$ cat src/rtl/disp_bcd_loader_if.sv
`default_nettype none
// ============================================================================
// Module      : disp_bcd_loader_if
// Description : Write-side and display-side signal bundle for the BCD loader.
//               The master is the MMIO write path; the slave is the loader.
// Revision    : 1.0  initial release
// ============================================================================
interface disp_bcd_loader_if;
  logic        wr_en;
  logic [15:0] wr_data;
  logic        hex_mode;
  logic        busy;
  logic        ovf;
  logic [3:0]  l0;
  logic [3:0]  l1;
  logic [3:0]  l2;
  logic [3:0]  l3;
  logic        LEDCtrl;

  modport master (
    output wr_en, wr_data, hex_mode,
    input  busy, ovf, l0, l1, l2, l3, LEDCtrl
  );

  modport slave (
    input  wr_en, wr_data, hex_mode,
    output busy, ovf, l0, l1, l2, l3, LEDCtrl
  );
endinterface
`default_nettype wire

$ cat src/rtl/disp_bcd_loader.sv
`default_nettype none
// ============================================================================
// Module      : disp_bcd_loader
// Description : Converts a 16-bit display write into four digits (sequential
//               double-dabble for decimal, nibble pass-through for hex) and
//               presents them with a one-cycle load strobe. A one-deep pending
//               buffer holds the latest write that arrives mid-conversion.
// Revision    : 1.0  initial release
// ============================================================================
module disp_bcd_loader #(
  parameter int         MAX_DEC   = 9999,
  parameter logic [3:0] OVF_DIGIT = 4'hE
) (
  input  wire logic         clk,
  input  wire logic         rst,   // active-low, asynchronous assert
  disp_bcd_loader_if.slave  bus
);

  typedef enum logic [1:0] {
    IDLE = 2'd0,
    CONV = 2'd1,
    DONE = 2'd2
  } state_t;

  localparam logic [15:0] c_max_dec   = 16'(MAX_DEC);
  localparam logic [3:0]  c_last_iter = 4'd13;

  state_t      r_state,     w_state_nxt;
  logic [13:0] r_bin,       w_bin_nxt;
  logic [15:0] r_bcd,       w_bcd_nxt;
  logic [3:0]  r_cnt,       w_cnt_nxt;
  logic        r_pend_vld,  w_pend_vld_nxt;
  logic [15:0] r_pend_data, w_pend_data_nxt;
  logic        r_pend_hex,  w_pend_hex_nxt;
  logic [15:0] r_digits,    w_digits_nxt;
  logic        r_ovf,       w_ovf_nxt;

  logic        w_launch;
  logic [15:0] w_ld_data;
  logic        w_ld_hex;
  logic [15:0] w_adj;
  logic [15:0] w_shift_bcd;

  // Add-3 correction per BCD nibble; 4-bit adds, no carry between nibbles.
  for (genvar gi = 0; gi < 4; gi++) begin : g_adj
    assign w_adj[gi*4 +: 4] = (r_bcd[gi*4 +: 4] >= 4'd5) ?
                              (r_bcd[gi*4 +: 4] + 4'd3) : r_bcd[gi*4 +: 4];
  end

  // The next binary MSB enters the accumulator LSB on each shift.
  assign w_shift_bcd = {w_adj[14:0], r_bin[13]};

  // State and datapath registers; reset discards in-flight and pending jobs.
  always_ff @(posedge clk or negedge rst) begin
    if (!rst) begin
      r_state     <= IDLE;
      r_bin       <= '0;
      r_bcd       <= '0;
      r_cnt       <= '0;
      r_pend_vld  <= 1'b0;
      r_pend_data <= '0;
      r_pend_hex  <= 1'b0;
      r_digits    <= '0;
      r_ovf       <= 1'b0;
    end else begin
      r_state     <= w_state_nxt;
      r_bin       <= w_bin_nxt;
      r_bcd       <= w_bcd_nxt;
      r_cnt       <= w_cnt_nxt;
      r_pend_vld  <= w_pend_vld_nxt;
      r_pend_data <= w_pend_data_nxt;
      r_pend_hex  <= w_pend_hex_nxt;
      r_digits    <= w_digits_nxt;
      r_ovf       <= w_ovf_nxt;
    end
  end

  // Next-state, conversion step, pending-buffer update and job launch.
  always_comb begin
    w_state_nxt     = r_state;
    w_bin_nxt       = r_bin;
    w_bcd_nxt       = r_bcd;
    w_cnt_nxt       = r_cnt;
    w_pend_vld_nxt  = r_pend_vld;
    w_pend_data_nxt = r_pend_data;
    w_pend_hex_nxt  = r_pend_hex;
    w_digits_nxt    = r_digits;
    w_ovf_nxt       = r_ovf;
    w_launch        = 1'b0;
    w_ld_data       = bus.wr_data;
    w_ld_hex        = bus.hex_mode;

    case (r_state)
      IDLE: begin
        if (bus.wr_en) begin
          w_launch = 1'b1;
        end
      end

      CONV: begin
        w_bcd_nxt = w_shift_bcd;
        w_bin_nxt = {r_bin[12:0], 1'b0};
        w_cnt_nxt = r_cnt + 4'd1;
        if (r_cnt == c_last_iter) begin
          // Final iteration result goes straight to the digits so the
          // accumulator's intermediate values are never visible.
          w_state_nxt  = DONE;
          w_digits_nxt = w_shift_bcd;
          w_ovf_nxt    = 1'b0;
          w_cnt_nxt    = 4'd0;
        end
        // Last write wins while a conversion is running.
        if (bus.wr_en) begin
          w_pend_vld_nxt  = 1'b1;
          w_pend_data_nxt = bus.wr_data;
          w_pend_hex_nxt  = bus.hex_mode;
        end
      end

      DONE: begin
        if (r_pend_vld) begin
          // Older pending job goes first; a simultaneous write takes its slot.
          w_launch       = 1'b1;
          w_ld_data      = r_pend_data;
          w_ld_hex       = r_pend_hex;
          w_pend_vld_nxt = bus.wr_en;
          if (bus.wr_en) begin
            w_pend_data_nxt = bus.wr_data;
            w_pend_hex_nxt  = bus.hex_mode;
          end
        end else if (bus.wr_en) begin
          w_launch = 1'b1;
        end else begin
          w_state_nxt = IDLE;
        end
      end

      default: begin
        w_state_nxt = IDLE;
      end
    endcase

    if (w_launch) begin
      if (w_ld_hex) begin
        w_state_nxt  = DONE;
        w_digits_nxt = w_ld_data;
        w_ovf_nxt    = 1'b0;
      end else if (w_ld_data > c_max_dec) begin
        w_state_nxt  = DONE;
        w_digits_nxt = {4{OVF_DIGIT}};
        w_ovf_nxt    = 1'b1;
      end else begin
        w_state_nxt = CONV;
        w_bin_nxt   = w_ld_data[13:0];
        w_bcd_nxt   = '0;
        w_cnt_nxt   = 4'd0;
      end
    end
  end

  assign bus.busy    = (r_state != IDLE);
  assign bus.LEDCtrl = (r_state == DONE);
  assign bus.ovf     = r_ovf;
  assign bus.l0      = r_digits[3:0];
  assign bus.l1      = r_digits[7:4];
  assign bus.l2      = r_digits[11:8];
  assign bus.l3      = r_digits[15:12];

endmodule
`default_nettype wire

$ cat src/flat_wrapper.sv
// flat-port wrapper written by rule: the top's interface ports become plain ports
module disp_bcd_loader_flat 
#(
  parameter int         MAX_DEC   = 9999,
  parameter logic [3:0] OVF_DIGIT = 4'hE
)
  (clk, rst, bus_wr_en, bus_wr_data, bus_hex_mode, bus_busy, bus_ovf, bus_l0, bus_l1, bus_l2, bus_l3, bus_LEDCtrl);
  disp_bcd_loader_if bus_i ();
  input  wire logic clk;
  input  wire logic rst;
  input wire logic [$bits(bus_i.wr_en)-1:0] bus_wr_en;
  input wire logic [$bits(bus_i.wr_data)-1:0] bus_wr_data;
  input wire logic [$bits(bus_i.hex_mode)-1:0] bus_hex_mode;
  output wire logic [$bits(bus_i.busy)-1:0] bus_busy;
  output wire logic [$bits(bus_i.ovf)-1:0] bus_ovf;
  output wire logic [$bits(bus_i.l0)-1:0] bus_l0;
  output wire logic [$bits(bus_i.l1)-1:0] bus_l1;
  output wire logic [$bits(bus_i.l2)-1:0] bus_l2;
  output wire logic [$bits(bus_i.l3)-1:0] bus_l3;
  output wire logic [$bits(bus_i.LEDCtrl)-1:0] bus_LEDCtrl;
  assign bus_i.wr_en = bus_wr_en;
  assign bus_i.wr_data = bus_wr_data;
  assign bus_i.hex_mode = bus_hex_mode;
  assign bus_busy = bus_i.busy;
  assign bus_ovf = bus_i.ovf;
  assign bus_l0 = bus_i.l0;
  assign bus_l1 = bus_i.l1;
  assign bus_l2 = bus_i.l2;
  assign bus_l3 = bus_i.l3;
  assign bus_LEDCtrl = bus_i.LEDCtrl;
  disp_bcd_loader #(.MAX_DEC(MAX_DEC), .OVF_DIGIT(OVF_DIGIT)) u_core (.clk(clk), .rst(rst), .bus(bus_i));
endmodule
$ cat config.mk
export PLATFORM = asap7
export DESIGN_NAME = disp_bcd_loader_flat
export DESIGN_NICKNAME = d
export VERILOG_FILES = /design/src/rtl/disp_bcd_loader_if.sv /design/src/rtl/disp_bcd_loader.sv /design/src/flat_wrapper.sv
export SDC_FILE = /design/constraint.sdc
export NUM_CORES = 1
export LEC_CHECK = 0
export ABC_AREA = 1
export BUFFER_PORTS_ARGS = -buffer_cell BUFx2_ASAP7_75t_R
export CAP_MARGIN = 15
export CORE_UTILIZATION = 40
export CORNER = TC
export CTS_CLUSTER_SIZE = 8
export DETAILED_ROUTE_END_ITERATION = 8
export PLACE_DENSITY = 0.59
export SYNTH_ARGS = -nofsm -noshare
export SYNTH_HDL_FRONTEND = slang
export SYNTH_SLANG_ARGS = --single-unit
export TNS_END_PERCENT = 20
$ cat constraint.sdc
# times in ps, capacitances in fF
create_clock -name clk -period 361 [get_ports clk]
set_clock_uncertainty 20 [all_clocks]
set_input_delay 54.15 -clock clk [delete_from_list [all_inputs] [get_ports clk]]
set_output_delay 54.15 -clock clk [all_outputs]
set_load 2 [all_outputs]
==> results.toml <==
[run_status]
status = "finished, violations left"
violations = "negative setup slack"

[synth]
synth_area_um2 = 73.0
yosys_warnings = 1
netlist_instances = 555
avgSynthCellArea_um2 = 0.131
yosys_register_bits = 71
yosysSeqAreaShare_pct = 36.9
ys_types = 36

[power_and_ir_drop]
switching_share_pct = 44.0
p_sw_uw = 698
ir_worst_vdd_uv = 3750
leakagePower_nw = 69.2
intPower_uw = 890
clockPowerShare_pct = 9.8
p_comb_share_pct = 62.0
pwr-share-seq_pct = 28.2
power_per_cell_area_nw_per_um2 = 17700

[sta]
hold_viol_final = 0
fin_crit_sh_pct = 102
period_needed_ps = 367
worstMarginPinSlew_ps = 74.4
fmax_ghz = 2.73
rsz0062_at_grt = "true"
setup_viol = 33
slew_headroom_pct = 76.7
finalHoldWorstSlack_ps = 6.03
fin_ws_ps = -5.92
slew_violations = 0

[die]
die_y_um = 15.5
boundaryPins = 39
start_util_pct = 41.0
die_w_um = 15.5
num_rows = 49
coreArea_um2 = 178
dieArea_um2 = 240

[finish]
synthToLayoutAreaGrowth_pct = 22.7
multi_input_area_um2 = 39.9
final_nets = 758
num_antenna_cells = 0
layout_commonest_cell = "NOR2x1"
fin_area_um2 = 89.5
most-common-layout-cells = "NOR2x1 (77), DFFASRHQNx1 (71), TIEHIx1 (71)"
layout-drive-gt1-share_pct = 31.2
seq_area_um2 = 26.9
fill_cells = 942

[drt]
drc_errors = 0
drt-pass1-iter-count = 4
wl_m4_um = 83
wl_m2_um = 615
wl_per_cell_um = 1.65
routed_wirelength_um = 1380
vias = 5014
m3WireLength_um = 660
drt.antenna.violating_nets = 0
drt_iter0_markers = 66
vias_per_cell = 5.96

[worst_setup_path]
cp_max_fo = 7
crit_start = "u_core.r_state[0]"
path_cells = "INVx5 > NOR2x2 > BUFx6f > OAI21x1 > NAND2x1 > NAND2x1 > NOR2x1 > NAND2x1 > OAI21x1 > BUFx3 > NOR2x2 > INVx4 > BUFx3 > AND3x4"
cp_num_cells = 14
path_buf_inv = 5
crit_slowest_cell = "DFFASRHQNx1"
max_stage_delay_ps = 75
cp.arrival_ps = 394
cp-start-kind = "flip-flop"
reg2reg_depth = 14
crit_path_end_kind = "flip-flop"
crit_family = "simple AND/OR/NAND/NOR gates"
r2r-start = "u_core.r_state[0]"
critPathMostFrequentCell = "NAND2x1"
crit_type = "reg2reg"
worstPathRequired_ps = 388

[clock_network]
cts.path.max_buffers = 2
worstSkewPairLatency_ps = 65
cts_sinks = 71
path_clk_slew_ps = 25
cts-root-buf = "BUFx4"
htreeDepth = 3
numCtsBuffers = 9
cts_tree = "done"

[grt]
grt_pass1_vias = 4692
grt_usage_pct = 7.26
grt_max_degree = 32
grt_pass1_wl_um = 2270
grt_overflow_total = 0

[min_path]
hold_depth = 3
min_path_type = "in2reg"
hp-start = "bus_wr_data[0]"

[placement]
gp_congestion = 0.551
dpl.hpwl_um = 1080
io_buffer_count = 38
place_area_um2 = 85.1

[job]
drv_cap = 0
layout make-up:
class / instances / area share, %
tie cells: 71 / 3.47
multi-input cells: 383 / 44.6
flip-flops and latches: 71 / 30.1
inverters: 72 / 3.73
clock inverters: 6 / 0.586
repair buffers: 130 / 13.1
well taps: 98 / 3.19
clock buffers: 10 / 1.25
layer usage:
| layer | part of all wire (%) | vias up | GRT usage (%) |
|---|---|---|---|
| M1 | - | 2051 | - |
| M2 | 44 | 2786 | 18.0 |
| M3 | 48 | 151 | 13.7 |
| M4 | 6.0 | 24 | 1.87 |
| M5 | 1.8 | 2 | 1.89 |
| M6 | 0 | 0 | 0 |
| M7 | 0 | - | 0 |
power groups by stage:
stage / Clock [mW] / Combinational [mW] / Sequential (mW)
floorplan: 0 / 0.785 / 0.442
global placement: 0 / 0.953 / 0.455
detailed placement: 0 / 0.962 / 0.455
CTS: 0.160 / 0.977 / 0.448
global route: 0.167 / 1.03 / 0.454
finish: 0.156 / 0.984 / 0.448
synth_stat cells:
cell type    number  share of area (%)
AO21x1           67                8.0
XOR2x2            6                1.3
XNOR2x2           1               0.22
INVx2             2               0.16
BUFx2            14                1.4
BUFx6f            4               0.80
NAND2x1          67                8.0
OA211x2           2               0.32
BUFx12f           1               0.36
AOI21x1          19                3.0
NAND3x1          13                2.9
TIEHIx1           1              0.060
OA21x2           12                1.7
NOR2x2            2               0.40
OR3x1             2               0.24
BUFx3             6               0.72
BUFx4f            2               0.32
NAND2x2          22                4.4
OAI22x1           5                1.0
AND2x4           17                3.4
AND3x1           16                1.9
AND3x4            2               0.56
BUFx10            1               0.28
AO21x2            1               0.14
INVx1            67                4.0
NOR3x1            1               0.22
INVx4             2               0.24
OAI21x1          35                5.6
AND4x1            1               0.14
AND3x2            1               0.14
AND2x2           12                1.4
NOR2x1           77                9.2
AOI22x1           1               0.20
DFFASRHQNx1      71                 37
INVx3             1               0.10
OR4x1             1               0.14
state kept, by name, indices dropped and copies added, names as in the netlist:
signal,count
u_core.r_pend_hex,1
u_core.r_pend_vld,1
u_core.r_digits,16
u_core.r_state,2
u_core.r_pend_data,16
u_core.r_cnt,4
u_core.r_bcd,16
u_core.r_bin,14
u_core.bus.ovf,1
worst min-delay path, stage by stage:
cell,delay (ps)
BUFx2,15
BUFx2,18
AO21x1,20
through the flow:
step / setup TNS [ps] / setup slack, ps / power [mW] / utilization [%] / instances
6_report: -77.2 / -5.92 / 1.59 / 50.3 / 841
5_1_grt: -627 / -19.4 / 1.65 / 50.3 / 841
4_1_cts: -84.5 / -5.50 / 1.59 / 49.9 / 837
3_5_place_dp: -199 / -11.9 / 1.42 / 47.8 / 796
3_3_place_gp: -125 / -7.90 / 1.41 / 47.8 / 796
2_1_floorplan: -397 / -14.3 / 1.23 / - / 625
kinds of logic after synthesis:
logic type | Yosys count | synth area share (%)
flip-flops | 71 | 36.9
XOR/XNOR | 7 | 1.54
AND/OR/NAND/NOR | 234 | 33.1
other | 1 | 0.0600
AO/OA/AOI/OAI | 142 | 20.0
buffers and inverters | 100 | 8.39
worst paths after layout:
| check | end | slack (ps) |
|---|---|---|
| min | u_core.r_pend_data[0] | 6 |
| min reg2reg | u_core.r_bin[3] | 51 |
| min in group asynchronous | u_core.r_digits[4] | 15 |
| max reg2reg | u_core.r_cnt[1] | -6 |
| max in group asynchronous | u_core.r_digits[6] | 230 |
| max | u_core.r_cnt[1] | -6 |
timing repair:
item | 4_1_cts | 5_1_grt
pin swaps | 2 | 7
resized for setup | 5 | 8
gates cloned | 0 | 1
setup buffers | 3 | 3
hold endpoints to repair | 40 | 0
endpoints found under the setup margin | 32 | 52
hold buffers | 22 | 0
(Power assumes the default switching activity.)
